<file path="src/rtl/calc_pkg.sv">
// Shared definitions for the calculator operand-entry block.
//   - keypad code constants for the operator, equals and clear keys
//   - entry state encoding (also exported on the debug state port)
//   - key classification type and helper used by the entry FSM
package calc_pkg;

    localparam int DIGITS_DEFAULT = 4;

    localparam logic [3:0] KEY_PLUS  = 4'd10;
    localparam logic [3:0] KEY_MINUS = 4'd11;
    localparam logic [3:0] KEY_EQ    = 4'd12;
    localparam logic [3:0] KEY_CLR   = 4'd13;

    localparam logic [2:0] IDLE   = 3'd0;
    localparam logic [2:0] OP1    = 3'd1;
    localparam logic [2:0] OP2    = 3'd2;
    localparam logic [2:0] WAIT   = 3'd3;
    localparam logic [2:0] RESULT = 3'd4;

    typedef enum logic [2:0] {
        KC_DIGIT,
        KC_ADDSUB,
        KC_EQ,
        KC_CLR,
        KC_NONE
    } key_class_e;

    // Codes 14 and 15 are reserved and fall into KC_NONE so they are ignored.
    function automatic key_class_e classify_key(input logic [3:0] code);
        key_class_e cls;
        if (code <= 4'd9) begin
            cls = KC_DIGIT;
        end else if ((code == KEY_PLUS) || (code == KEY_MINUS)) begin
            cls = KC_ADDSUB;
        end else if (code == KEY_EQ) begin
            cls = KC_EQ;
        end else if (code == KEY_CLR) begin
            cls = KC_CLR;
        end else begin
            cls = KC_NONE;
        end
        return cls;
    endfunction

endpackage

</file>
<file path="src/rtl/key_edge_det.sv">
// Keypad edge detector.
// Registers the key_valid level and produces a one-cycle key_stb in the
// cycle after key_valid rises, together with the key_code captured in the
// edge-detect cycle. Holding a key therefore yields exactly one strobe.
// Ports:
//   clk, reset    : clock and synchronous active-high reset
//   key_valid     : level from the keypad scanner
//   key_code      : code presented by the scanner
//   key_stb       : one-cycle pulse, one per key press
//   key_sampled   : key_code captured on the rising edge of key_valid
module key_edge_det (
    input  logic       clk,
    input  logic       reset,
    input  logic       key_valid,
    input  logic [3:0] key_code,
    output logic       key_stb,
    output logic [3:0] key_sampled
);

    logic       key_valid_d_q, key_valid_d_d;
    logic       stb_q, stb_d;
    logic [3:0] code_q, code_d;

    always_comb begin
        key_valid_d_d = key_valid;
        stb_d         = key_valid & ~key_valid_d_q;
        code_d        = stb_d ? key_code : code_q;
    end

    always_ff @(posedge clk) begin
        if (reset) begin
            key_valid_d_q <= 1'b0;
            stb_q         <= 1'b0;
            code_q        <= 4'd0;
        end else begin
            key_valid_d_q <= key_valid_d_d;
            stb_q         <= stb_d;
            code_q        <= code_d;
        end
    end

    assign key_stb     = stb_q;
    assign key_sampled = code_q;

endmodule

</file>
<file path="src/rtl/calc_key_entry.sv">
// Calculator operand-entry stage.
// Turns keypad presses into two packed-BCD operands (reg1, reg2) and an
// add/subtract select (regop) for the ALU, and selects what the display
// shows. After '=' the block waits one cycle for the ALU's registered
// result, then raises res_ready until the next digit starts a new entry.
// Ports:
//   clk, reset  : clock and synchronous active-high reset
//   key_valid   : keypad level, a key acts once per rising edge
//   key_code    : 0-9 digits, 10 '+', 11 '-', 12 '=', 13 clear
//   reg1, reg2  : operands, packed BCD, most significant digit on top
//   regop       : 1 = add, 0 = subtract
//   disp        : operand currently shown
//   entry_full  : operand being edited already holds DIGITS digits
//   res_ready   : ALU result valid for display
//   state       : entry state, for debug
module calc_key_entry
    import calc_pkg::*;
#(
    parameter int DIGITS = DIGITS_DEFAULT
) (
    input  logic                clk,
    input  logic                reset,
    input  logic                key_valid,
    input  logic [3:0]          key_code,
    output logic [4*DIGITS-1:0] reg1,
    output logic [4*DIGITS-1:0] reg2,
    output logic                regop,
    output logic [4*DIGITS-1:0] disp,
    output logic                entry_full,
    output logic                res_ready,
    output logic [2:0]          state
);

    localparam int W  = 4 * DIGITS;
    localparam int CW = $clog2(DIGITS + 1);
    localparam logic [CW-1:0] CNT_FULL = CW'(DIGITS);

    logic       key_stb;
    logic [3:0] key_d;
    key_class_e kcls;

    key_edge_det u_edge (
        .clk         (clk),
        .reset       (reset),
        .key_valid   (key_valid),
        .key_code    (key_code),
        .key_stb     (key_stb),
        .key_sampled (key_d)
    );

    assign kcls = classify_key(key_d);

    logic [W-1:0]  reg1_q, reg1_d;
    logic [W-1:0]  reg2_q, reg2_d;
    logic          regop_q, regop_d;
    logic [CW-1:0] cnt1_q, cnt1_d;
    logic [CW-1:0] cnt2_q, cnt2_d;
    logic [2:0]    state_q, state_d;

    // A digit may be appended unless it is a leading zero or the operand
    // is already full.
    logic app1_ok, app2_ok;
    assign app1_ok = !((reg1_q == '0) && (key_d == 4'd0)) && (cnt1_q != CNT_FULL);
    assign app2_ok = !((reg2_q == '0) && (key_d == 4'd0)) && (cnt2_q != CNT_FULL);

    logic is_digit, is_addsub, is_eq, is_clr;
    assign is_digit  = key_stb && (kcls == KC_DIGIT);
    assign is_addsub = key_stb && (kcls == KC_ADDSUB);
    assign is_eq     = key_stb && (kcls == KC_EQ);
    assign is_clr    = key_stb && (kcls == KC_CLR);

    always_comb begin
        reg1_d  = reg1_q;
        reg2_d  = reg2_q;
        regop_d = regop_q;
        cnt1_d  = cnt1_q;
        cnt2_d  = cnt2_q;
        state_d = state_q;

        if (is_clr) begin
            reg1_d  = '0;
            reg2_d  = '0;
            regop_d = 1'b1;
            cnt1_d  = '0;
            cnt2_d  = '0;
            state_d = IDLE;
        end else begin
            case (state_q)
                IDLE: begin
                    if (is_digit) begin
                        if (app1_ok) begin
                            reg1_d = {reg1_q[W-5:0], key_d};
                            cnt1_d = cnt1_q + CW'(1);
                        end
                        state_d = OP1;
                    end else if (is_addsub) begin
                        // Operator first: operand 1 is taken as zero.
                        regop_d = (key_d == KEY_PLUS);
                        reg1_d  = '0;
                        cnt1_d  = '0;
                        reg2_d  = '0;
                        cnt2_d  = '0;
                        state_d = OP2;
                    end
                end
                OP1: begin
                    if (is_digit) begin
                        if (app1_ok) begin
                            reg1_d = {reg1_q[W-5:0], key_d};
                            cnt1_d = cnt1_q + CW'(1);
                        end
                    end else if (is_addsub) begin
                        regop_d = (key_d == KEY_PLUS);
                        reg2_d  = '0;
                        cnt2_d  = '0;
                        state_d = OP2;
                    end
                end
                OP2: begin
                    if (is_digit) begin
                        if (app2_ok) begin
                            reg2_d = {reg2_q[W-5:0], key_d};
                            cnt2_d = cnt2_q + CW'(1);
                        end
                    end else if (is_addsub) begin
                        // Operator may be corrected only before operand 2
                        // has any digits; there is no operation chaining.
                        if (cnt2_q == '0) begin
                            regop_d = (key_d == KEY_PLUS);
                        end
                    end else if (is_eq) begin
                        state_d = WAIT;
                    end
                end
                WAIT: begin
                    // One cycle for the ALU's registered output to settle.
                    state_d = RESULT;
                end
                RESULT: begin
                    if (is_digit) begin
                        reg1_d  = {{(W-4){1'b0}}, key_d};
                        cnt1_d  = (key_d != 4'd0) ? CW'(1) : '0;
                        reg2_d  = '0;
                        cnt2_d  = '0;
                        state_d = OP1;
                    end
                end
                default: begin
                    state_d = IDLE;
                end
            endcase
        end
    end

    always_ff @(posedge clk) begin
        if (reset) begin
            reg1_q  <= '0;
            reg2_q  <= '0;
            regop_q <= 1'b1;
            cnt1_q  <= '0;
            cnt2_q  <= '0;
            state_q <= IDLE;
        end else begin
            reg1_q  <= reg1_d;
            reg2_q  <= reg2_d;
            regop_q <= regop_d;
            cnt1_q  <= cnt1_d;
            cnt2_q  <= cnt2_d;
            state_q <= state_d;
        end
    end

    // Display shows operand 1 until operand 2 has a digit; after '=' it
    // shows operand 2's slot, which downstream swaps for the ALU result.
    always_comb begin
        disp       = reg2_q;
        entry_full = 1'b0;
        case (state_q)
            IDLE, OP1: begin
                disp       = reg1_q;
                entry_full = (cnt1_q == CNT_FULL);
            end
            OP2: begin
                disp       = (cnt2_q == '0) ? reg1_q : reg2_q;
                entry_full = (cnt2_q == CNT_FULL);
            end
            default: begin
                disp       = reg2_q;
                entry_full = 1'b0;
            end
        endcase
    end

    assign reg1      = reg1_q;
    assign reg2      = reg2_q;
    assign regop     = regop_q;
    assign res_ready = (state_q == RESULT);
    assign state     = state_q;

endmodule

</file>
<file path="config.mk">
export PLATFORM = asap7
export DESIGN_NAME = calc_key_entry
export DESIGN_NICKNAME = d
export VERILOG_FILES = /design/src/rtl/calc_pkg.sv /design/src/rtl/key_edge_det.sv /design/src/rtl/calc_key_entry.sv
export SDC_FILE = /design/constraint.sdc
export NUM_CORES = 1
export LEC_CHECK = 0
export ABC_AREA = 1
export BUFFER_PORTS_ARGS = -buffer_cell BUFx2_ASAP7_75t_R
export CORE_UTILIZATION = 50
export CORNER = WC
export CTS_CLUSTER_SIZE = 28
export DETAILED_ROUTE_END_ITERATION = 10
export PLACE_DENSITY = 0.7
export SKIP_LAST_GASP = 1
export SLEW_MARGIN = 30
export SYNTH_ARGS = -nofsm -noshare
export SYNTH_HDL_FRONTEND = slang
export SYNTH_SLANG_ARGS = --single-unit
</file>
<file path="constraint.sdc">
# times in ps, capacitances in fF
create_clock -name clk -period 1170 [get_ports clk]
set_input_delay 175.5 -clock clk [delete_from_list [all_inputs] [get_ports clk]]
set_output_delay 175.5 -clock clk [all_outputs]
set_load 2 [all_outputs]
</file>
==> results of run 1 <==
==> state kept, by name, summed over array words and instances, names as in the netlist <==
signal,count
cnt1_q,3
reg2,16
u_edge.key_stb,1
state,3
regop,1
cnt2_q,3
reg1,16
u_edge.key_sampled,4
u_edge.key_valid_d_q,1
==> layer usage <==
layer	GRT usage, %	vias to the layer above	wire length [µm]
M7	0	-	0
M6	0	0	0
M5	1.68	0	28
M4	2.37	44	57
M3	14.8	129	377
M2	19.5	1691	363
M1	-	1308	-
==> stage by stage <==
| stage | utilization [%] | hold slack [ps] | power [mW] | cell area (µm²) |
|---|---|---|---|---|
| floorplan | - | 99.9 | 0.0575 | 45.0 |
| CTS | 58.6 | 94.4 | 0.0855 | 50.9 |
| global placement | 57.4 | 102 | 0.0605 | 49.8 |
| global route | 58.6 | 89.7 | 0.0875 | 50.9 |
| finish | 58.6 | 96.8 | 0.0851 | 50.9 |
| detailed placement | 57.4 | 104 | 0.0606 | 49.8 |
==> how the worst max path moves through the flow <==
| stage | startpoint | endpoint |
|---|---|---|
| floorplan | state[1]$_SDFFE_PP0P_ | disp[11] |
| global route | state[1]$_SDFFE_PP0P_ | disp[3] |
| detailed placement | state[1]$_SDFFE_PP0P_ | disp[0] |
| finish | state[1]$_SDFFE_PP0P_ | disp[0] |
| global placement | state[1]$_SDFFE_PP0P_ | disp[0] |
| CTS | state[1]$_SDFFE_PP0P_ | disp[0] |
==> critical path: stages (launching register included) <==
cell and delay [ps]:
DFFHQNx1 131, INVx3 26, AND3x1 27, BUFx2 71, OA21x2 53, NOR2x1 15, BUFx2 107, NOR2x1 41
AO21x1 44, BUFx2 37
==> logic make-up after synthesis <==
logic type	Yosys count	synth area share, %
AND/OR/NAND/NOR	170	35.8
XOR/XNOR	1	0.357
buffers and inverters	79	10.7
flip-flops	48	31.1
AO/OA/AOI/OAI	90	22.0
==> cell type report <==
class                           instances  area (µm²)  share of cell area (%)
Multi-Input combinational cell        261        26.2                    51.5
Sequential cell                        48        14.0                    27.5
Timing Repair Buffer                   64        4.68                    9.20
Inverter                               60        2.92                    5.73
Tap cell                               68        1.98                    3.90
Clock buffer                            7        1.01                    1.98
Clock inverter                          1      0.0729                   0.143
==> where the power goes <==
part / internal [mW] / switching [mW]
logic: 0.00644 / 0.0104
registers: 0.0400 / 0.00142
clock network: 0.0133 / 0.0129
==> cell usage after synthesis <==
master / count / area, µm²
XOR2x2: 1 / 0.160
BUFx6f: 3 / 0.437
AND2x2: 31 / 2.71
AND3x1: 6 / 0.525
NOR2x1: 42 / 3.67
INVx4: 1 / 0.0875
OA211x2: 5 / 0.583
NOR2x2: 4 / 0.583
OA21x2: 6 / 0.612
BUFx12f: 1 / 0.262
INVx1: 47 / 2.06
AOI211x1: 2 / 0.350
AO21x1: 24 / 2.10
AND4x1: 2 / 0.204
BUFx2: 11 / 0.802
NAND3x2: 1 / 0.292
INVx3: 5 / 0.365
NAND3x1: 9 / 1.44
DFFHQNx1: 48 / 14.0
AOI221x1: 1 / 0.204
BUFx3: 3 / 0.262
OR3x1: 2 / 0.175
NAND2x2: 2 / 0.292
OAI21x1: 19 / 2.22
INVx2: 7 / 0.408
NAND2x1: 71 / 6.21
AOI21x1: 33 / 3.85
BUFx4f: 1 / 0.117
==> flow_summary.ini, run 1 <==
[detailed_routing]
ant_nets = 0
drt_iter0_drc = 46
viasPerCell = 6.23
drc = 0
vias = 3172
wl_per_cell_um = 1.62
routed_wl_um = 826
dr.pass1.iters = 2

[floorplan]
dieArea_um2 = 132
io-pin-count = 61
rows = 34
die_h_um = 11.5
coreArea_um2 = 86.8
start_util_pct = 51.8
die_w_um = 11.5

[hold_path]
whs_endpoint = u_edge.key_stb$_SDFF_PP0_
worstHoldPathCells = 2
hold_start = reset
hp-class = input pin to register

[worst_setup_path]
crit_type = register to primary output
cp.arrival_ps = 645
reg2reg_slack_ps = 665
startpoint_type = register
crit_path_end_kind = primary output
worstRegToRegCells = 10
cp.required_ps = 995
path_max_fanout = 32
r2r_start = u_edge.key_sampled[2]$_SDFFE_PP0P_
reg2reg_to = reg2[10]$_SDFFE_PP0P_

[cells_and_area]
antenna_cells = 0
instances_no_fill = 509
mostFrequentLayoutCell = NAND2x1
drive_gt1_share_pct = 30.8
layout_common_cells = NAND2x1, BUFx2, DFFHQNx1
fin_nets = 447
nFillCells = 538
syn2layout_area_growth_pct = 13.1

[clock_network]
hold_buffers = 0
cts.repair.resized = 0
h-tree-depth = 2
tritoncts = built
cts_root_buf = BUFx2
clock_path_buffers = 2
cts_sinks = 48
numCtsBuffers = 5
post-cts-setup-buffers = 0
clock_latency_ps = 87
path_clk_slew_ps = 71

[synthesis]
synth_fp_nets = 395
ys_seq_area_share_pct = 31.1
syn_avg_cell_area_um2 = 0.116
synthCells = 388
ys_ff_latch = 48
ys_types = 28
ys_warn_count = 1
syn-cell-area_um2 = 45.0

[placed_design]
dp.cells = 501
dpl_worst_slack_ps = 456
port-buffer-count = 60
hpwl_um = 654
gp_congestion = 0.561

[sta]
fin_setup_tns_ps = 0
max_slew_margin_pct = 37.0
hold_viol = 0
fin_ws_ps = 349
fin_skew_ps = 9.96
setup_viol = 0
rsz0062_at_grt = no
drv_slew = 0
period_needed_ps = 821
post-route-period-util_pct = 70.1
fmax_mhz = 1220
worstMarginPinSlew_ps = 201

[global_routing]
grt_pass1_wl_um = 1370
grt_overflow = 0
grt_util_all_layers_pct = 7.88
grt_pass1_vias = 2910
grt_max_degree = 33

[run]
max_cap_violations = 0

[power]
power.density_nw_per_um2 = 1670
p_leak_nw = 697
ir_worst_vdd_mv = 0.741

[run_status]
outcome = finished, final reports clean
No activity file was read; power rests on OpenSTA's default activity.
==> run 2: changes to the inputs <==
- PLACE_DENSITY: 0.7 -> 0.72
- clock period: 1170 -> 670 ps (I/O delays scaled with it)
==> flow_summary.ini, run 2 (same netlist as run 1, synthesis figures left out) <==
[run_status]
outcome = finished, final reports clean

[floorplan]
dieArea_um2 = 132
io-pin-count = 61
die_w_um = 11.5
rows = 34
coreArea_um2 = 86.8
start_util_pct = 51.8
die_h_um = 11.5

[worst_setup_path]
reg2reg_slack_ps = 168
crit_path_end = disp[1]
cp.required_ps = 570
crit_type = register to primary output
r2r_start = u_edge.key_sampled[2]$_SDFFE_PP0P_
startpoint = state[0]$_SDFFE_PP0P_
startpoint_type = register
worstRegToRegCells = 10
crit_path_end_kind = primary output
cp.arrival_ps = 526
path_max_fanout = 32
reg2reg_to = cnt2_q[2]$_SDFFE_PP0P_

[cells_and_area]
syn2layout_area_growth_pct = 12.9
layout_common_cells = NAND2x1, BUFx2, DFFHQNx1
fin_nets = 447
mostFrequentLayoutCell = NAND2x1
antenna_cells = 0
drive_gt1_share_pct = 30.8

[power]
p_clk_share_pct = 29.4
power_frac_seq_pct = 49.9
p_comb_share_pct = 20.7
fin_total_pwr_mw = 0.145
power.density_nw_per_um2 = 2860
ir_worst_vdd_mv = 1.13
switching_share_pct = 29.2
p_leak_nw = 695
p_switching_mw = 0.0424
p_int_mw = 0.102

[detailed_routing]
vias = 3178
routed_wl_um = 839
drt_iter0_drc = 30
wl_per_cell_um = 1.65
ant_nets = 0
viasPerCell = 6.24
drc = 0
dr.pass1.iters = 3

[sta]
drv_slew = 0
rsz0062_at_grt = no
fmax_mhz = 1600
worstMarginPinSlew_ps = 187
fin_setup_tns_ps = 0
hold_viol = 0
max_slew_margin_pct = 41.6
period_needed_ps = 627
post-route-period-util_pct = 93.5
setup_viol = 0
fin_skew_ps = 9.42

[global_routing]
grt_max_degree = 33
grt_util_all_layers_pct = 7.79
grt_pass1_vias = 2952
grt_overflow = 0
grt_pass1_wl_um = 1350

[clock_network]
post-cts-setup-buffers = 0
cts_sinks = 48
path_clk_slew_ps = 69
clock_path_buffers = 2
tritoncts = built
clock_latency_ps = 87
cts.repair.resized = 0
numCtsBuffers = 5
cts_root_buf = BUFx2
hold_buffers = 0
h-tree-depth = 2

[placed_design]
gp_congestion = 0.546
port-buffer-count = 60
hpwl_um = 666

[hold_path]
hp-class = input pin to register

[run]
max_cap_violations = 0
==> run 2: final cells by class <==
| cell class | instances | area (µm²) |
|---|---|---|
| Clock buffer | 8 | 0.991 |
| Fill cell | 536 | 36.0 |
| Inverter | 60 | 2.92 |
| Multi-Input combinational cell | 261 | 26.2 |
| Sequential cell | 48 | 14.0 |
| Tap cell | 68 | 1.98 |
| Timing Repair Buffer | 64 | 4.68 |
==> run 2: layer usage <==
layer / track usage, % / wire length, µm / vias up
M7: 0 / 0 / -
M6: 0 / 0 / 0
M5: 1.96 / 30 / 0
M4: 2.34 / 66 / 47
M3: 15.2 / 391 / 145
M2: 18.4 / 351 / 1678
M1: - / - / 1308
==> run 2: how the worst min path moves through the flow <==
stage                                  start                         to  cells past startpoint
after global routing                   reset  u_edge.key_stb$_SDFF_PP0_                      2
after floorplan                        reset  u_edge.key_stb$_SDFF_PP0_                      1
after global placement    regop$_SDFFE_PP1P_         regop$_SDFFE_PP1P_                      3
after detailed placement  regop$_SDFFE_PP1P_         regop$_SDFFE_PP1P_                      3
after CTS                              reset  u_edge.key_stb$_SDFF_PP0_                      2
final                                  reset  u_edge.key_stb$_SDFF_PP0_                      2
==> run 2: power by group through the flow <==
stage / combinational [mW] / sequential, mW / clock [mW]
after floorplan: 0.0251 / 0.0750 / 0
after global placement: 0.0299 / 0.0752 / 0
after detailed placement: 0.0301 / 0.0752 / 0
after CTS: 0.0302 / 0.0725 / 0.0435
after global routing: 0.0316 / 0.0727 / 0.0452
final: 0.0300 / 0.0724 / 0.0426
==> run 2: per-stage QoR <==
stage	utilization [%]	hold WS, ps	cells	area [µm²]	worst slack, ps
after floorplan	-	95.8	388	45.0	165
after global placement	57.4	102	501	49.8	121
after detailed placement	57.4	103	501	49.8	115
after CTS	58.5	19.4	509	50.8	3.94
after global routing	58.5	14.8	509	50.8	16.9
final	58.5	23.2	509	50.8	43.3
==> run 2: worst max-delay path: stages (launching register included) <==
cell,delay [ps]
DFFHQNx1,128
INVx3,34
AO21x1,61
NOR2x1,23
BUFx3,80
NOR2x1,34
AO21x1,40
BUFx2,36
==> run 3: changes to the inputs <==
- ABC_AREA: 1 -> unset
- PLACE_DENSITY: 0.72 -> 0.73
==> flow_summary.ini, run 3 <==
[run_status]
outcome = finished, final reports clean

[worst_setup_path]
startpoint_type = register
crit_type = register to primary output
path_max_fanout = 14
crit_path_end_kind = primary output
cp.arrival_ps = 523
cpPeakStageDelay_ps = 136
cp.required_ps = 570
crit_slowest_cell = DFFHQNx2
cp_cell_sequence = AND4x1 > OA21x2 > BUFx6f > BUFx6f > NAND2x1 > OA21x2 > BUFx2

[global_routing]
grt_max_degree = 35
grt_util_all_layers_pct = 8.82
grt_pass1_vias = 2916
grt_pass1_wl_um = 1430
grt_overflow = 0

[floorplan]
dieArea_um2 = 125
coreArea_um2 = 81.3
io-pin-count = 61
die_w_um = 11.2
start_util_pct = 52.1
rows = 33
die_h_um = 11.2

[sta]
drv_slew = 0
setup_viol = 0
period_needed_ps = 624
post-route-period-util_pct = 93.1
fin_setup_tns_ps = 0
fmax_mhz = 1600
max_slew_margin_pct = 35.1
hold_viol = 0
worstMarginPinSlew_ps = 208
fin_skew_ps = 10.0
rsz0062_at_grt = no

[synthesis]
synth_ff_type = DFFHQNx1
syn_avg_cell_area_um2 = 0.119
ys_seq_area_share_pct = 33.1
ys_types = 37
syn-cell-area_um2 = 42.3
ys_ff_latch = 48
ys_top_cells_by_area = DFFHQNx1, AND3x1, NAND2x1
synthCells = 357
synth_fp_nets = 364
synth.top_cell.area_share_pct = 33.1
synthArstFlopShare_pct = 0
yosys.cell_count.top_type = DFFHQNx1
ys_top_cells_by_count = DFFHQNx1, INVx1, AND3x1
synth_top_cell_by_area = DFFHQNx1
ys_warn_count = 1

[cells_and_area]
instances_no_fill = 450
drive_gt1_share_pct = 34.1
nFillCells = 488
fin_nets = 390
syn2layout_area_growth_pct = 9.40
mostFrequentLayoutCell = BUFx2
layout_common_cells = BUFx2, DFFHQNx1, INVx1
antenna_cells = 0

[power]
power_frac_seq_pct = 48.5
power.density_nw_per_um2 = 3240
p_clk_share_pct = 36.2
p_comb_share_pct = 15.3
ir_worst_vdd_mv = 1.40
p_int_mw = 0.112
p_switching_mw = 0.0377
p_leak_nw = 668
switching_share_pct = 25.2

[clock_network]
tritoncts = built
path_clk_slew_ps = 70
cts_sinks = 48
post-cts-setup-buffers = 0
clock_latency_ps = 89
numCtsBuffers = 5
h-tree-depth = 2
cts_root_buf = BUFx2
hold_buffers = 0
cts.repair.resized = 0
clock_path_buffers = 2

[placed_design]
dp.cells = 440
gp_congestion = 0.553
hpwl_um = 670
port-buffer-count = 60

[detailed_routing]
dr.pass1.iters = 4
routed_wl_um = 905
wl_per_cell_um = 2.01
vias = 3264
drt_iter0_drc = 155
ant_nets = 0
drc = 0
viasPerCell = 7.25

[hold_path]
hp-class = input pin to register

[run]
max_cap_violations = 0
==> run 3: cell count changes in the layout (fill, tap and decap cells not counted), sizes merged, moves of 6 or more <==
cell | previous run | this run
AOI21 | 33 | 1
OAI21 | 19 | 3
AND2 | 31 | 8
NAND2 | 73 | 36
NOR2 | 46 | 7
INV | 60 | 46
OA211 | 5 | 16
AND5 | 0 | 19
NAND3 | 10 | 1
AO32 | 0 | 6
OA21 | 6 | 21
AND4 | 2 | 9
AND3 | 6 | 36
==> run 3: routing by layer <==
| layer | GRT usage [%] | part of all wire, % | up-vias | wire [µm] |
|---|---|---|---|---|
| M7 | 0 | 0 | - | 0 |
| M5 | 2.16 | 2.4 | 0 | 22 |
| M1 | - | - | 1283 | - |
| M4 | 2.99 | 12 | 28 | 105 |
| M2 | 20.1 | 37 | 1733 | 335 |
| M3 | 17.6 | 49 | 220 | 442 |
| M6 | 0 | 0 | 0 | 0 |
==> run 3: path summary, 6_finish.rpt <==
check        depth (start not counted)                                from  slack [ps]                        end
min reg2reg                          1     u_edge.key_valid_d_q$_SDFF_PP0_          85  u_edge.key_stb$_SDFF_PP0_
max reg2reg                          5  u_edge.key_sampled[3]$_SDFFE_PP0P_         116     cnt2_q[1]$_SDFFE_PP0P_
max                                  7               state[0]$_SDFFE_PP0P_          46                    disp[4]
min                                  2                           key_valid          31  u_edge.key_stb$_SDFF_PP0_
==> run 3: layout make-up <==
type                    count  area [µm²]  share of cell area, %
multi-input cells         214        21.8                   47.1
well taps                  66        1.92                   4.16
repair buffers             68        5.13                   11.1
inverters                  46        2.06                   4.44
clock buffers               8        1.36                   2.93
flip-flops and latches     48        14.0                   30.3
==> run 3: power by group through the flow <==
stage	Clock, mW	Sequential (mW)	Combinational [mW]
6_report	0.0543	0.0728	0.0230
2_1_floorplan	0	0.0740	0.0230
3_3_place_gp	0	0.0755	0.0226
4_1_cts	0.0541	0.0728	0.0230
5_1_grt	0.0559	0.0731	0.0240
3_5_place_dp	0	0.0755	0.0229
==> run 3: logic make-up (layout without fill, tap and decap cells) <==
logic type | count (synthesis) | count (layout) | synth area share [%]
simple gates | 130 | 130 | 29.8
buf+inv | 95 | 122 | 15.4
compound gates | 83 | 83 | 21.4
flops | 48 | 48 | 33.1
xor+xnor | 1 | 1 | 0.379
==> run 3: worst max-delay path, delay by kind of cell (launching register included) <==
family / cells / cell delay (ps)
AND/OR/NAND/NOR: 2 / 81
buffers and inverters: 3 / 124
AO/OA/AOI/OAI: 2 / 91
flip-flops: 1 / 136
==> run 3: per-stage QoR <==
step	hold slack [ps]	total power, mW	cell area [µm²]	utilization, %	setup WS, ps
floorplan	84.1	0.0970	42.3	-	219
global placement	86.6	0.0981	44.5	54.7	129
detailed placement	87.1	0.0984	44.6	54.9	131
CTS	32.0	0.150	46.0	56.6	20.9
global route	27.3	0.153	46.3	56.9	27.0
finish	30.6	0.150	46.3	56.9	46.1
